`src/rtl/req_encoder_16to4.sv`:
```
// req_encoder_16to4: registered 16-to-4 priority encoder with a pending-request
// mask and a valid/ready output handshake. Requests are latched into pend and
// served one at a time in priority order. A presented code is held until the
// consumer accepts it. A request that arrives while its bit is already pending
// produces a one-cycle lost pulse.
module req_encoder_16to4 #(
  parameter int LOW_FIRST = 1  // 1: bit 0 highest priority, 0: bit 15 highest
) (
  input  logic        clk,
  input  logic        rst_n,
  input  logic        en,
  input  logic [15:0] req,
  input  logic        ready,
  output logic        valid,
  output logic [3:0]  code,
  output logic [15:0] pend,
  output logic        lost
);

  typedef enum logic [0:0] {
    ST_IDLE  = 1'b0,
    ST_GRANT = 1'b1
  } state_e;

  state_e      state_q, state_d;
  logic [3:0]  code_q,  code_d;
  logic        valid_q, valid_d;
  logic [15:0] pend_q,  pend_d;
  logic        lost_q,  lost_d;

  logic [15:0] req_en_s;  // requests admitted this cycle
  logic [15:0] cand_s;    // everything eligible for the next grant
  logic        hs_s;      // handshake completes at the coming edge
  logic [15:0] clr_s;     // pending bit retired by the handshake

  // Index of the winning set bit; the loop order makes the preferred end win.
  function automatic logic [3:0] prio_idx(input logic [15:0] v);
    logic [3:0] idx;
    idx = 4'd0;
    if (LOW_FIRST != 0) begin
      for (int i = 15; i >= 0; i--) begin
        idx = v[i] ? 4'(i) : idx;
      end
    end else begin
      for (int i = 0; i < 16; i++) begin
        idx = v[i] ? 4'(i) : idx;
      end
    end
    return idx;
  endfunction

  // 4-to-16 one-hot decode of a code.
  function automatic logic [15:0] onehot16(input logic [3:0] c);
    return 16'd1 << c;
  endfunction

  // Pending-mask update, lost detection and grant/handshake next-state logic.
  always_comb begin
    req_en_s = en ? req : 16'd0;
    cand_s   = pend_q | req_en_s;
    hs_s     = valid_q & ready;
    clr_s    = hs_s ? onehot16(code_q) : 16'd0;
    // A request re-asserted in the handshake cycle keeps its pending bit.
    pend_d   = (pend_q & ~clr_s) | req_en_s;
    lost_d   = |(req_en_s & pend_q & ~clr_s);
    state_d  = state_q;
    code_d   = code_q;
    valid_d  = valid_q;
    case (state_q)
      ST_IDLE: begin
        if (|cand_s) begin
          state_d = ST_GRANT;
          code_d  = prio_idx(cand_s);
          valid_d = 1'b1;
        end else begin
          state_d = ST_IDLE;
          valid_d = 1'b0;
        end
      end
      ST_GRANT: begin
        // No pre-emption: the presented code stays until it is accepted.
        // code_d keeps its value so code stays stable after valid drops.
        if (hs_s) begin
          state_d = ST_IDLE;
          valid_d = 1'b0;
        end else begin
          state_d = ST_GRANT;
          valid_d = 1'b1;
        end
      end
      default: begin
        state_d = ST_IDLE;
        valid_d = 1'b0;
      end
    endcase
  end

  // State, code, pend and lost registers; reset discards any grant or request.
  always_ff @(posedge clk or negedge rst_n) begin
    if (!rst_n) begin
      state_q <= ST_IDLE;
      code_q  <= 4'd0;
      valid_q <= 1'b0;
      pend_q  <= 16'd0;
      lost_q  <= 1'b0;
    end else begin
      state_q <= state_d;
      code_q  <= code_d;
      valid_q <= valid_d;
      pend_q  <= pend_d;
      lost_q  <= lost_d;
    end
  end

  assign valid = valid_q;
  assign code  = code_q;
  assign pend  = pend_q;
  assign lost  = lost_q;

endmodule

```
`config.mk`:
```
export PLATFORM = asap7
export DESIGN_NAME = req_encoder_16to4
export DESIGN_NICKNAME = d
export VERILOG_FILES = /design/src/rtl/req_encoder_16to4.sv
export SDC_FILE = /design/constraint.sdc
export NUM_CORES = 1
export LEC_CHECK = 0
export BUFFER_PORTS_ARGS = -buffer_cell BUFx4_ASAP7_75t_R
export CAP_MARGIN = 10
export CORE_ASPECT_RATIO = 1.75
export CORE_MARGIN = 1.2
export CORE_UTILIZATION = 60
export CORNER = BC
export CTS_BUF_LIST = BUFx8_ASAP7_75t_R
export CTS_CLUSTER_DIAMETER = 20
export DETAILED_ROUTE_END_ITERATION = 6
export PLACE_DENSITY_LB_ADDON = 0.1
export SLEW_MARGIN = 20
export SYNTH_ARGS = -nofsm -noshare
export SYNTH_HDL_FRONTEND = slang
export SYNTH_SLANG_ARGS = --single-unit
```
`constraint.sdc`:
```
# times in ps, capacitances in fF
create_clock -name clk -period 290 [get_ports clk]
set_input_delay 58 -clock clk [delete_from_list [all_inputs] [get_ports clk]]
set_output_delay 58 -clock clk [all_outputs]
set_load 2 [all_outputs]
```
==> run_results.csv, run 1 <==
group,metric,value,unit
status,status,"finished, final reports clean",
global_routing,grt_pass1_wl,914,µm
detailed_routing,first_pass_iters,3,
timing,worstMarginPinSlew,53.7,ps
job,drv_cap,0,
pwr,powerDensity,15400,nW/µm²
pwr,seq_power_share,35.4,%
timing,rsz0062_at_grt,"no",
timing,setup_ws,68.9,ps
detailed_routing,drtAntennaViolNets,0,
detailed_routing,vias,1982,
pwr,power.share.combinational,45.2,%
clocking,htreeDepth,1,
worst_setup_path,worstPathRequired,311,ps
timing,setup_tns,0,ps
floorplanning,initial_utilization,63.0,%
detailed_routing,finalWirelength,571,µm
place,dp_hpwl,475,µm
detailed_routing,wl_m3,327,µm
worst_setup_path,path_common_cell,"OA21x2",
logic_synthesis,synth_warnings,1,
timing,finalCritPeriodShare,76.2,%
cells_and_area,fin_cells,296,
pwr,p_leak,0.0181,µW
global_routing,grt_use_total,9.58,%
clocking,ctsResizeCount,0,
min_path,hold_path.class,"primary input to async pin",
worst_setup_path,crit_cells,7,
pwr,total_power,458,µW
clocking,cts_sinks,22,
logic_synthesis,synth-seq-area-share,36.9,%
clocking,clkTransAtPathRegs,13,ps
worst_setup_path,crit_slowest_cell,"OR5x1",
pwr,switchingPower,177,µW
logic_synthesis,synthCells,176,
global_routing,grt_pass1_vias,1944,
clocking,cts_root_buf,"BUFx8",
cells_and_area,final_nets,259,
timing,slew_viol_final,0,
clocking,cts_tree,"done",
logic_synthesis,netlist.top_cell.by_area,"DFFASRHQNx1",
floorplanning,die_x,7.04,µm
pwr,ir_drop,7540,µV
detailed_routing,route.m4.wl,55,µm
worst_setup_path,endpoint_kind,"register",
timing,max_freq,4.52,GHz
worst_setup_path,cp_top_family,"compound AO/OA/AOI/OAI gates",
logic_synthesis,yosys_most_used_dff,"DFFASRHQNx1",
worst_setup_path,worstPathCellList,"BUFx4 > OA21x2 > OR5x1 > OA21x2 > NOR2x1 > AO21x1 > OA211x2",
logic_synthesis,async_flop_share,100,%
cells_and_area,drive_above_1_share,36.1,%
logic_synthesis,synth_most_common_cell,"INVx1",
global_routing,grt_max_degree,36,
timing,hold_viol,0,
global_routing,grt.overflow.total,0,
pwr,sw_frac_of_total,38.5,%
worst_setup_path,rr_worst_depth,6,
floorplanning,dieArea,74.1,µm²
timing,finClkSkew,1.50,ps
floorplanning,pin_count,42,
place,placed_cells,292,
place,place_congestion,0.523,
worst_setup_path,cpPeakStageDelay,40,ps
logic_synthesis,synthTopCellsByArea,"DFFASRHQNx1, AOI21x1, AO21x1",
logic_synthesis,yosys_register_bits,22,
worst_setup_path,critPathMaxFanout,35,
clocking,postCtsSetupRepairBufs,0,
logic_synthesis,syn_area,22.6,µm²
logic_synthesis,yosys.area.top_type_share,36.9,%
clocking,clockBufferDepth,2,
worst_setup_path,cp_num_buf_inv,1,
pwr,clkPwrFrac,19.4,%
worst_setup_path,critPathArrivalTime,242,ps
worst_setup_path,crit_type,"primary input to register",
detailed_routing,wl_per_cell,1.93,µm
logic_synthesis,synth.avg_cell_area,0.129,µm²
logic_synthesis,yosysUniqueCellTypes,30,
floorplanning,core.rowCount,29,
place,dp_slack,37.9,ps
cells_and_area,syn_to_final_growth,31.1,%
detailed_routing,post-route-drc-count,0,
detailed_routing,first_iter_violations,70,
worst_setup_path,critPathLaunchType,"primary input",
detailed_routing,vias_per_cell,6.70,
timing,post-route-min-period,221,ps
place,io_buffers,41,
timing,slew_headroom,83.2,%
cells_and_area,diodes,0,
clocking,tritoncts.num_buffers,3,
detailed_routing,wl_m2,162,µm
logic_synthesis,synth_common_cells,"INVx1, DFFASRHQNx1, AO21x1, AOI21x1, AND2x2",
floorplanning,fp.dieH,10.5,µm
clocking,cts_hold_buf,0,
pwr,p_int,282,µW
clocking,clkLatencyLatePin,35,ps
floorplanning,core_area,35.9,µm²
timing,finalSetupViolCount,0,
==> cell type report <==
| type | count | area (µm²) |
|---|---|---|
| clock buffer | 3 | 0.525 |
| clock inverter | 1 | 0.0729 |
| multi-input combinational | 122 | 12.6 |
| sequential | 22 | 8.34 |
| tap | 58 | 1.69 |
| timing repair buffer | 42 | 4.27 |
| fill | 166 | 6.27 |
| inverter | 26 | 1.20 |
| tie | 22 | 0.962 |
==> logic make-up (layout without fill, tap and decap cells) <==
family / count (synthesis) / in the layout / share of synthesized area [%]
AOI/OAI and AO/OA: 63 / 63 / 30.4
DFF: 22 / 22 / 36.9
other: 1 / 22 / 0.193
and+or+nand+nor: 59 / 59 / 25.3
buffers and inverters: 31 / 72 / 7.22
==> cells in the final DEF, fill, tap and decap left out, types with 4 or more instances in the layout <==
cell / count
AO32x1: 4
NOR2x1: 5
OR5x1: 5
AO221x1: 4
NOR3x1: 4
AND3x1: 4
NAND2x1: 9
AO21x1: 19
OA21x2: 11
AOI21x1: 15
TIEHIx1: 22
OR2x2: 8
DFFASRHQNx1: 22
INVx1: 23
BUFx4: 41
OR3x1: 5
AND2x2: 12
==> power groups by stage <==
| stage | clock [µW] | combinational [µW] | sequential (µW) |
|---|---|---|---|
| floorplan | 0 | 141 | 161 |
| global route | 91.7 | 216 | 163 |
| CTS | 89.2 | 206 | 162 |
| finish | 88.9 | 207 | 162 |
| detailed placement | 0 | 206 | 165 |
| global placement | 0 | 203 | 164 |
==> path summary, 6_finish.rpt <==
kind	from	end	slack, ps
worst max-delay path	en	code[0]	69
worst min-delay path	rst_n	valid	28
worst max register to register	valid	lost	73
worst min register to register	code[3]	code[3]	51
max in group asynchronous	rst_n	pend[8]	249
min in group clk	ready	valid	35
==> sequential cells by signal, summed over array words and instances, names as in the netlist <==
name and cells:
code 4, lost 1, pend 16, valid 1
==> layer usage <==
metal	GRT usage, %	part of all wire [%]	up-vias
M7	0	0	-
M3	22.2	57	169
M4	2.48	9.6	30
M1	-	-	730
M6	0	0	0
M2	17.9	28	1053
M5	3.39	4.4	0
==> per-stage QoR <==
step           util (%)  hold WS, ps  instance area, µm²
4_1_cts            82.6         29.3                29.7
2_1_floorplan         -         41.1                23.5
6_report           82.6         28.1                29.7
5_1_grt            82.6         28.6                29.7
3_3_place_gp       80.9         50.5                29.1
3_5_place_dp       80.9         50.0                29.1
==> worst reg2reg max path, delay by kind of cell (launching register included) <==
family	cells	stage delay (ps)
buffers and inverters	1	14
flip-flops	1	58
AND/OR/NAND/NOR	3	94
AO/OA/AOI/OAI	2	47
No activity file was read; power rests on OpenSTA's default activity.
==> inputs of run 2 (changes only) <==
--- a/config.mk
+++ b/config.mk
@@ -5,11 +5,12 @@
 export SDC_FILE = /design/constraint.sdc
 export NUM_CORES = 1
 export LEC_CHECK = 0
+export ABC_AREA = 1
 export BUFFER_PORTS_ARGS = -buffer_cell BUFx4_ASAP7_75t_R
 export CAP_MARGIN = 10
 export CORE_ASPECT_RATIO = 1.75
 export CORE_MARGIN = 1.2
-export CORE_UTILIZATION = 60
+export CORE_UTILIZATION = 56
 export CORNER = BC
 export CTS_BUF_LIST = BUFx8_ASAP7_75t_R
 export CTS_CLUSTER_DIAMETER = 20
==> constraint.sdc (replaced) <==
# times in ps, capacitances in fF
create_clock -name clk -period 215 [get_ports clk]
set_input_delay 43 -clock clk [delete_from_list [all_inputs] [get_ports clk]]
set_output_delay 43 -clock clk [all_outputs]
set_load 2 [all_outputs]
==> run 2 against run 1 <==
Against the previous run: register-to-register slack lost 51 ps; setup slack got worse by 47 ps; combinational power grew 38%; area after synthesis rose by 3.4%; cell count is 18% higher; wire length shrank 8.8%; largest cell class unchanged.
==> run_results.csv, run 2 <==
group,metric,value,unit
status,status,"finished, final reports clean",
cells_and_area,layout_commonest_cell,"BUFx4",
job,drv_cap,0,
global_routing,grt.overflow.total,0,
worst_setup_path,crit_slowest_cell,"DFFASRHQNx1",
place,place_congestion,0.509,
worst_setup_path,endpoint_kind,"register",
worst_setup_path,crit_type,"register to register",
timing,setup_tns,0,ps
detailed_routing,drtAntennaViolNets,0,
worst_setup_path,critPathArrivalTime,224,ps
floorplanning,pin_count,42,
logic_synthesis,netlist.top_cell.by_area,"DFFASRHQNx1",
worst_setup_path,worstPathRequired,245,ps
place,io_buffers,41,
pwr,p_leak,0.0240,µW
logic_synthesis,yosys_register_bits,22,
cells_and_area,final_nets,308,
place,post_dp_cell_area,32.8,µm²
clocking,ctsResizeCount,0,
floorplanning,core.rowCount,31,
global_routing,grt_use_m4,2.32,%
pwr,powerDensity,18400,nW/µm²
cells_and_area,stdcell_area,33.5,µm²
global_routing,grt_use_total,8.24,%
detailed_routing,first_iter_violations,23,
detailed_routing,vias_per_cell,5.52,
detailed_routing,post-route-drc-count,0,
worst_setup_path,cpPeakStageDelay,50,ps
cells_and_area,drive_above_1_share,39.7,%
floorplanning,core_area,40.2,µm²
logic_synthesis,synthCells,191,
global_routing,grt.m3_usage,19.6,%
clocking,htreeDepth,1,
cells_and_area,diodes,0,
timing,max_freq,5.18,GHz
place,dp_hpwl,448,µm
global_routing,m2_usage,14.4,%
timing,slew_headroom,83.9,%
worst_setup_path,cp_num_buf_inv,1,
logic_synthesis,yosys.area.top_type_share,35.6,%
logic_synthesis,synthTopCellsByArea,"DFFASRHQNx1, NAND2x1, AO21x1",
worst_setup_path,worstPathCellList,"INVx3 > AND3x1 > AO21x1 > NOR2x1 > OR4x1 > OR4x1",
clocking,cts_sinks,22,
detailed_routing,finalWirelength,521,µm
clocking,postCtsSetupRepairBufs,0,
cells_and_area,layout_common_cells,"BUFx4, BUFx3, INVx1",
timing,finClkSkew,2.38,ps
clocking,clockBufferDepth,2,
cells_and_area,syn_to_final_growth,43.0,%
clocking,cts_root_buf,"BUFx8",
timing,finalSetupViolCount,0,
timing,post-route-min-period,193,ps
global_routing,busiest_layer,"M3",
floorplanning,fp.dieH,11.0,µm
worst_setup_path,critPathMaxFanout,8,
timing,slew_viol_final,0,
min_path,hold_path.class,"primary input to async pin",
logic_synthesis,yosys_most_used_dff,"DFFASRHQNx1",
clocking,cts_tree,"done",
global_routing,grt_pass1_wl,828,µm
timing,rsz0062_at_grt,"no",
clocking,tritoncts.num_buffers,3,
worst_setup_path,cp_top_family,"simple AND/OR/NAND/NOR gates",
global_routing,grt_max_degree,23,
worst_setup_path,critPathLaunchType,"register",
cells_and_area,post-route-util,83.2,%
floorplanning,die_x,7.29,µm
floorplanning,dieArea,79.8,µm²
timing,hold_viol,0,
logic_synthesis,async_flop_share,100,%
cells_and_area,largest_reg_flops,16,
global_routing,grt_pass1_vias,1934,
detailed_routing,wl_per_cell,1.49,µm
logic_synthesis,synth_warnings,1,
logic_synthesis,synth-seq-area-share,35.6,%
clocking,clkLatencyLatePin,36,ps
clocking,cts_hold_buf,0,
worst_setup_path,path_common_cell,"OR4x1",
floorplanning,initial_utilization,58.2,%
logic_synthesis,synth.avg_cell_area,0.123,µm²
logic_synthesis,yosysUniqueCellTypes,20,
logic_synthesis,syn_area,23.4,µm²
logic_synthesis,synth_common_cells,"INVx1, NAND2x1, DFFASRHQNx1, AO21x1, NOR2x1",
timing,worstMarginPinSlew,51.7,ps
logic_synthesis,synth_most_common_cell,"INVx1",
clocking,clkTransAtPathRegs,14,ps
pwr,ir_drop,11300,µV
timing,finalCritPeriodShare,89.9,%
detailed_routing,first_pass_iters,3,
detailed_routing,vias,1925,
run 2: cell types whose count changed after synthesis, sizes merged, moves of 7 or more:
| cell | change |
|---|---|
| OR2 | -7 |
| AND3 | +9 |
| AOI21 | -9 |
| NOR2 | +14 |
| INV | +8 |
| OA21 | -11 |
| NAND2 | +29 |
run 2: path summary, 6_finish.rpt:
check | start | to | slack (ps) | cells after the start
hold reg to reg | code[3] | code[3] | 42 | 1
setup / recovery | valid | lost | 22 | 6
hold / removal | rst_n | pend[15] | 13 | 1
max in group asynchronous | rst_n | code[0] | 190 | 1
setup reg to reg | valid | lost | 22 | 6
min in group clk | ready | valid | 19 | 2
run 2: power breakdown:
part	switching, µW	leakage (µW)	internal [µW]
Combinational	149	0.0206	137
Clock	51.2	0.000609	84.2
Sequential	24.1	0.00275	172
run 2: layout make-up:
class | instances | area, µm²
Inverter | 34 | 1.59
Timing Repair Buffer | 73 | 6.98
Tie cell | 22 | 0.962
Multi-Input combinational cell | 132 | 13.1
Fill cell | 204 | 6.77
Sequential cell | 22 | 8.34
Clock buffer | 4 | 0.700
Tap cell | 62 | 1.81
run 2: per-stage QoR:
step	cells	hold WS (ps)	total power (µW)	worst slack, ps
finish	349	12.6	617	21.8
detailed placement	345	41.8	485	-5.67
floorplan	212	26.1	377	22.5
global route	349	13.5	633	19.6
global placement	345	41.1	482	-5.06
CTS	349	15.2	617	22.1
run 2: kinds of logic after synthesis:
logic type / after synthesis / synth area share [%]
DFF: 22 / 35.6
AOI/OAI and AO/OA: 37 / 16.0
other: 1 / 0.187
and+or+nand+nor: 95 / 39.9
buffers and inverters: 36 / 8.29
run 2: routing by layer:
metal	up-vias	wire length, µm
M1	768	-
M4	31	45
M6	0	0
M7	-	0
M2	1021	151
M3	105	299
M5	0	25
==> inputs of run 3 (changes only) <==
--- a/config.mk
+++ b/config.mk
@@ -15,6 +15,7 @@
 export CTS_BUF_LIST = BUFx8_ASAP7_75t_R
 export CTS_CLUSTER_DIAMETER = 20
 export DETAILED_ROUTE_END_ITERATION = 6
+export MAX_ROUTING_LAYER = M5
 export PLACE_DENSITY_LB_ADDON = 0.1
 export SLEW_MARGIN = 20
 export SYNTH_ARGS = -nofsm -noshare
==> run 3 against run 2 <==
Against the previous run: cell area fell by 0.52%; via count increased by 0.31%; critical path depth unchanged; clock power is 18% lower; hold slack improved by 2.3 ps; cell count is 0.29% lower; non-clock buffer count is the same; register-to-register slack about the same; sequential power about the same; first-iteration DRC count increased by 120%; setup slack hardly changed; largest cell class unchanged; largest power group unchanged.
==> run_results.csv, run 3 (synthesis results as in run 2) <==
group,metric,value,unit
worst_setup_path,cpPeakStageDelay,49,ps
place,place_congestion,0.546,
pwr,ir_drop,9040,µV
timing,worstMarginPinSlew,54.0,ps
cells_and_area,syn_to_final_growth,42.2,%
clocking,postCtsSetupRepairBufs,0,
global_routing,grt_pass1_vias,1974,
global_routing,grt_max_degree,23,
detailed_routing,first_iter_violations,51,
detailed_routing,vias_per_cell,5.55,
clocking,clkTransAtPathRegs,12,ps
worst_setup_path,crit_type,"register to register",
cells_and_area,multi_input_area,13.1,µm²
pwr,powerDensity,17800,nW/µm²
worst_setup_path,critPathArrivalTime,223,ps
worst_setup_path,worstPathRequired,245,ps
pwr,clkPwrFrac,18.8,%
detailed_routing,drtAntennaViolNets,0,
worst_setup_path,crit_slowest_cell,"DFFASRHQNx1",
cells_and_area,fillers,200,
worst_setup_path,critPathMaxFanout,8,
place,dp_hpwl,449,µm
cells_and_area,layout_common_cells,"BUFx4, BUFx3, INVx1",
global_routing,grt_pass1_wl,856,µm
clocking,ctsResizeCount,0,
detailed_routing,finalWirelength,524,µm
pwr,p_int,372,µW
worst_setup_path,endpoint_kind,"register",
clocking,clkLatencyLatePin,34,ps
cells_and_area,largest_reg_flops,16,
clocking,cts_sinks,22,
floorplanning,pin_count,42,
timing,finalSetupViolCount,0,
cells_and_area,layout_commonest_cell,"BUFx4",
pwr,switchingPower,222,µW
floorplanning,core.rowCount,31,
cells_and_area,diodes,0,
worst_setup_path,reg2reg_slack,22,ps
worst_setup_path,r2r-start,"valid",
worst_setup_path,path_common_cell,"OR4x1",
pwr,sw_frac_of_total,37.3,%
detailed_routing,wl_per_cell,1.51,µm
cells_and_area,final_nets,308,
floorplanning,die_x,7.29,µm
pwr,power.share.combinational,48.3,%
floorplanning,fp.dieH,11.0,µm
detailed_routing,vias,1931,
global_routing,grt.overflow.total,0,
place,io_buffers,41,
floorplanning,core_area,40.2,µm²
timing,rsz0062_at_grt,"no",
clocking,cts_root_buf,"BUFx8",
pwr,p_leak,0.0238,µW
timing,slew_viol_final,0,
status,status,"finished, final reports clean",
timing,slew_headroom,83.1,%
worst_setup_path,worstPathCellList,"INVx3 > AND3x1 > AO21x1 > NOR2x1 > OR4x1 > OR4x1",
job,drv_cap,0,
timing,setup_ws,21.8,ps
timing,post-route-min-period,193,ps
clocking,tritoncts.num_buffers,3,
place,dp_slack,-7.32,ps
timing,setup_tns,0,ps
worst_setup_path,crit_start,"valid",
global_routing,grt_use_total,11.0,%
clocking,clockBufferDepth,2,
floorplanning,dieArea,79.8,µm²
pwr,seq_power_share,33.0,%
worst_setup_path,rr_worst_depth,6,
floorplanning,initial_utilization,58.2,%
timing,max_freq,5.17,GHz
worst_setup_path,critPathCapture,"lost",
clocking,cts_tree,"done",
worst_setup_path,r2r_end,"lost",
timing,hold_viol,0,
cells_and_area,stdcell_area,33.3,µm²
cells_and_area,drive_above_1_share,39.5,%
clocking,cts_hold_buf,0,
clocking,htreeDepth,1,
worst_setup_path,critPathLaunchType,"register",
detailed_routing,first_pass_iters,2,
min_path,hold_path.class,"primary input to async pin",
cells_and_area,regArea,8.34,µm²
place,post_dp_cell_area,32.8,µm²
timing,finalCritPeriodShare,89.9,%
timing,finClkSkew,1.50,ps
detailed_routing,post-route-drc-count,0,
## run 3: per-stage QoR
stage | power [µW] | hold slack (ps) | util, % | cells
final | 594 | 14.9 | 82.7 | 348
after floorplan | 377 | 26.1 | - | 212
after CTS | 594 | 15.4 | 82.7 | 348
after detailed placement | 485 | 41.2 | 81.4 | 345
after global placement | 482 | 41.1 | 81.4 | 345
after global routing | 611 | 15.3 | 82.7 | 348
## run 3: worst min path at each step
| stage | start | to | slack, ps |
|---|---|---|---|
| 2_1_floorplan | rst_n | code[0] | 26 |
| 3_3_place_gp | code[3] | code[3] | 41 |
| 3_5_place_dp | code[3] | code[3] | 41 |
| 4_1_cts | rst_n | pend[5] | 15 |
| 5_1_grt | rst_n | pend[15] | 15 |
| 6_report | rst_n | pend[5] | 15 |
## run 3: power groups by stage
stage          Clock, µW  Combinational (µW)  Sequential (µW)
2_1_floorplan          0                 176              201
3_3_place_gp           0                 283              199
3_5_place_dp           0                 286              199
4_1_cts              112                 287              196
5_1_grt              117                 297              197
6_report             111                 286              196
## run 3: layout make-up
cell class	instances	area share, %
tie	22	2.89
multi-input combinational	132	39.3
timing repair buffer	73	21.0
sequential	22	25.1
tap	62	5.43
inverter	34	4.77
clock buffer	3	1.58
## run 3: worst max-delay path: cells and delay by family (launching register included)
| family | cells | cell delay [ps] |
|---|---|---|
| AND/OR/NAND/NOR | 4 | 104 |
| flip-flops | 1 | 49 |
| AO/OA/AOI/OAI | 1 | 24 |
| buffers and inverters | 1 | 11 |
## run 3: metal layers
| layer | up-vias | routed length (µm) | GRT usage (%) |
|---|---|---|---|
| M4 | 27 | 41 | 1.78 |
| M2 | 1022 | 159 | 15.6 |
| M5 | 0 | 25 | 3.12 |
| M6 | 0 | 0 | - |
| M1 | 767 | - | - |
| M7 | - | 0 | - |
| M3 | 115 | 297 | 19.9 |
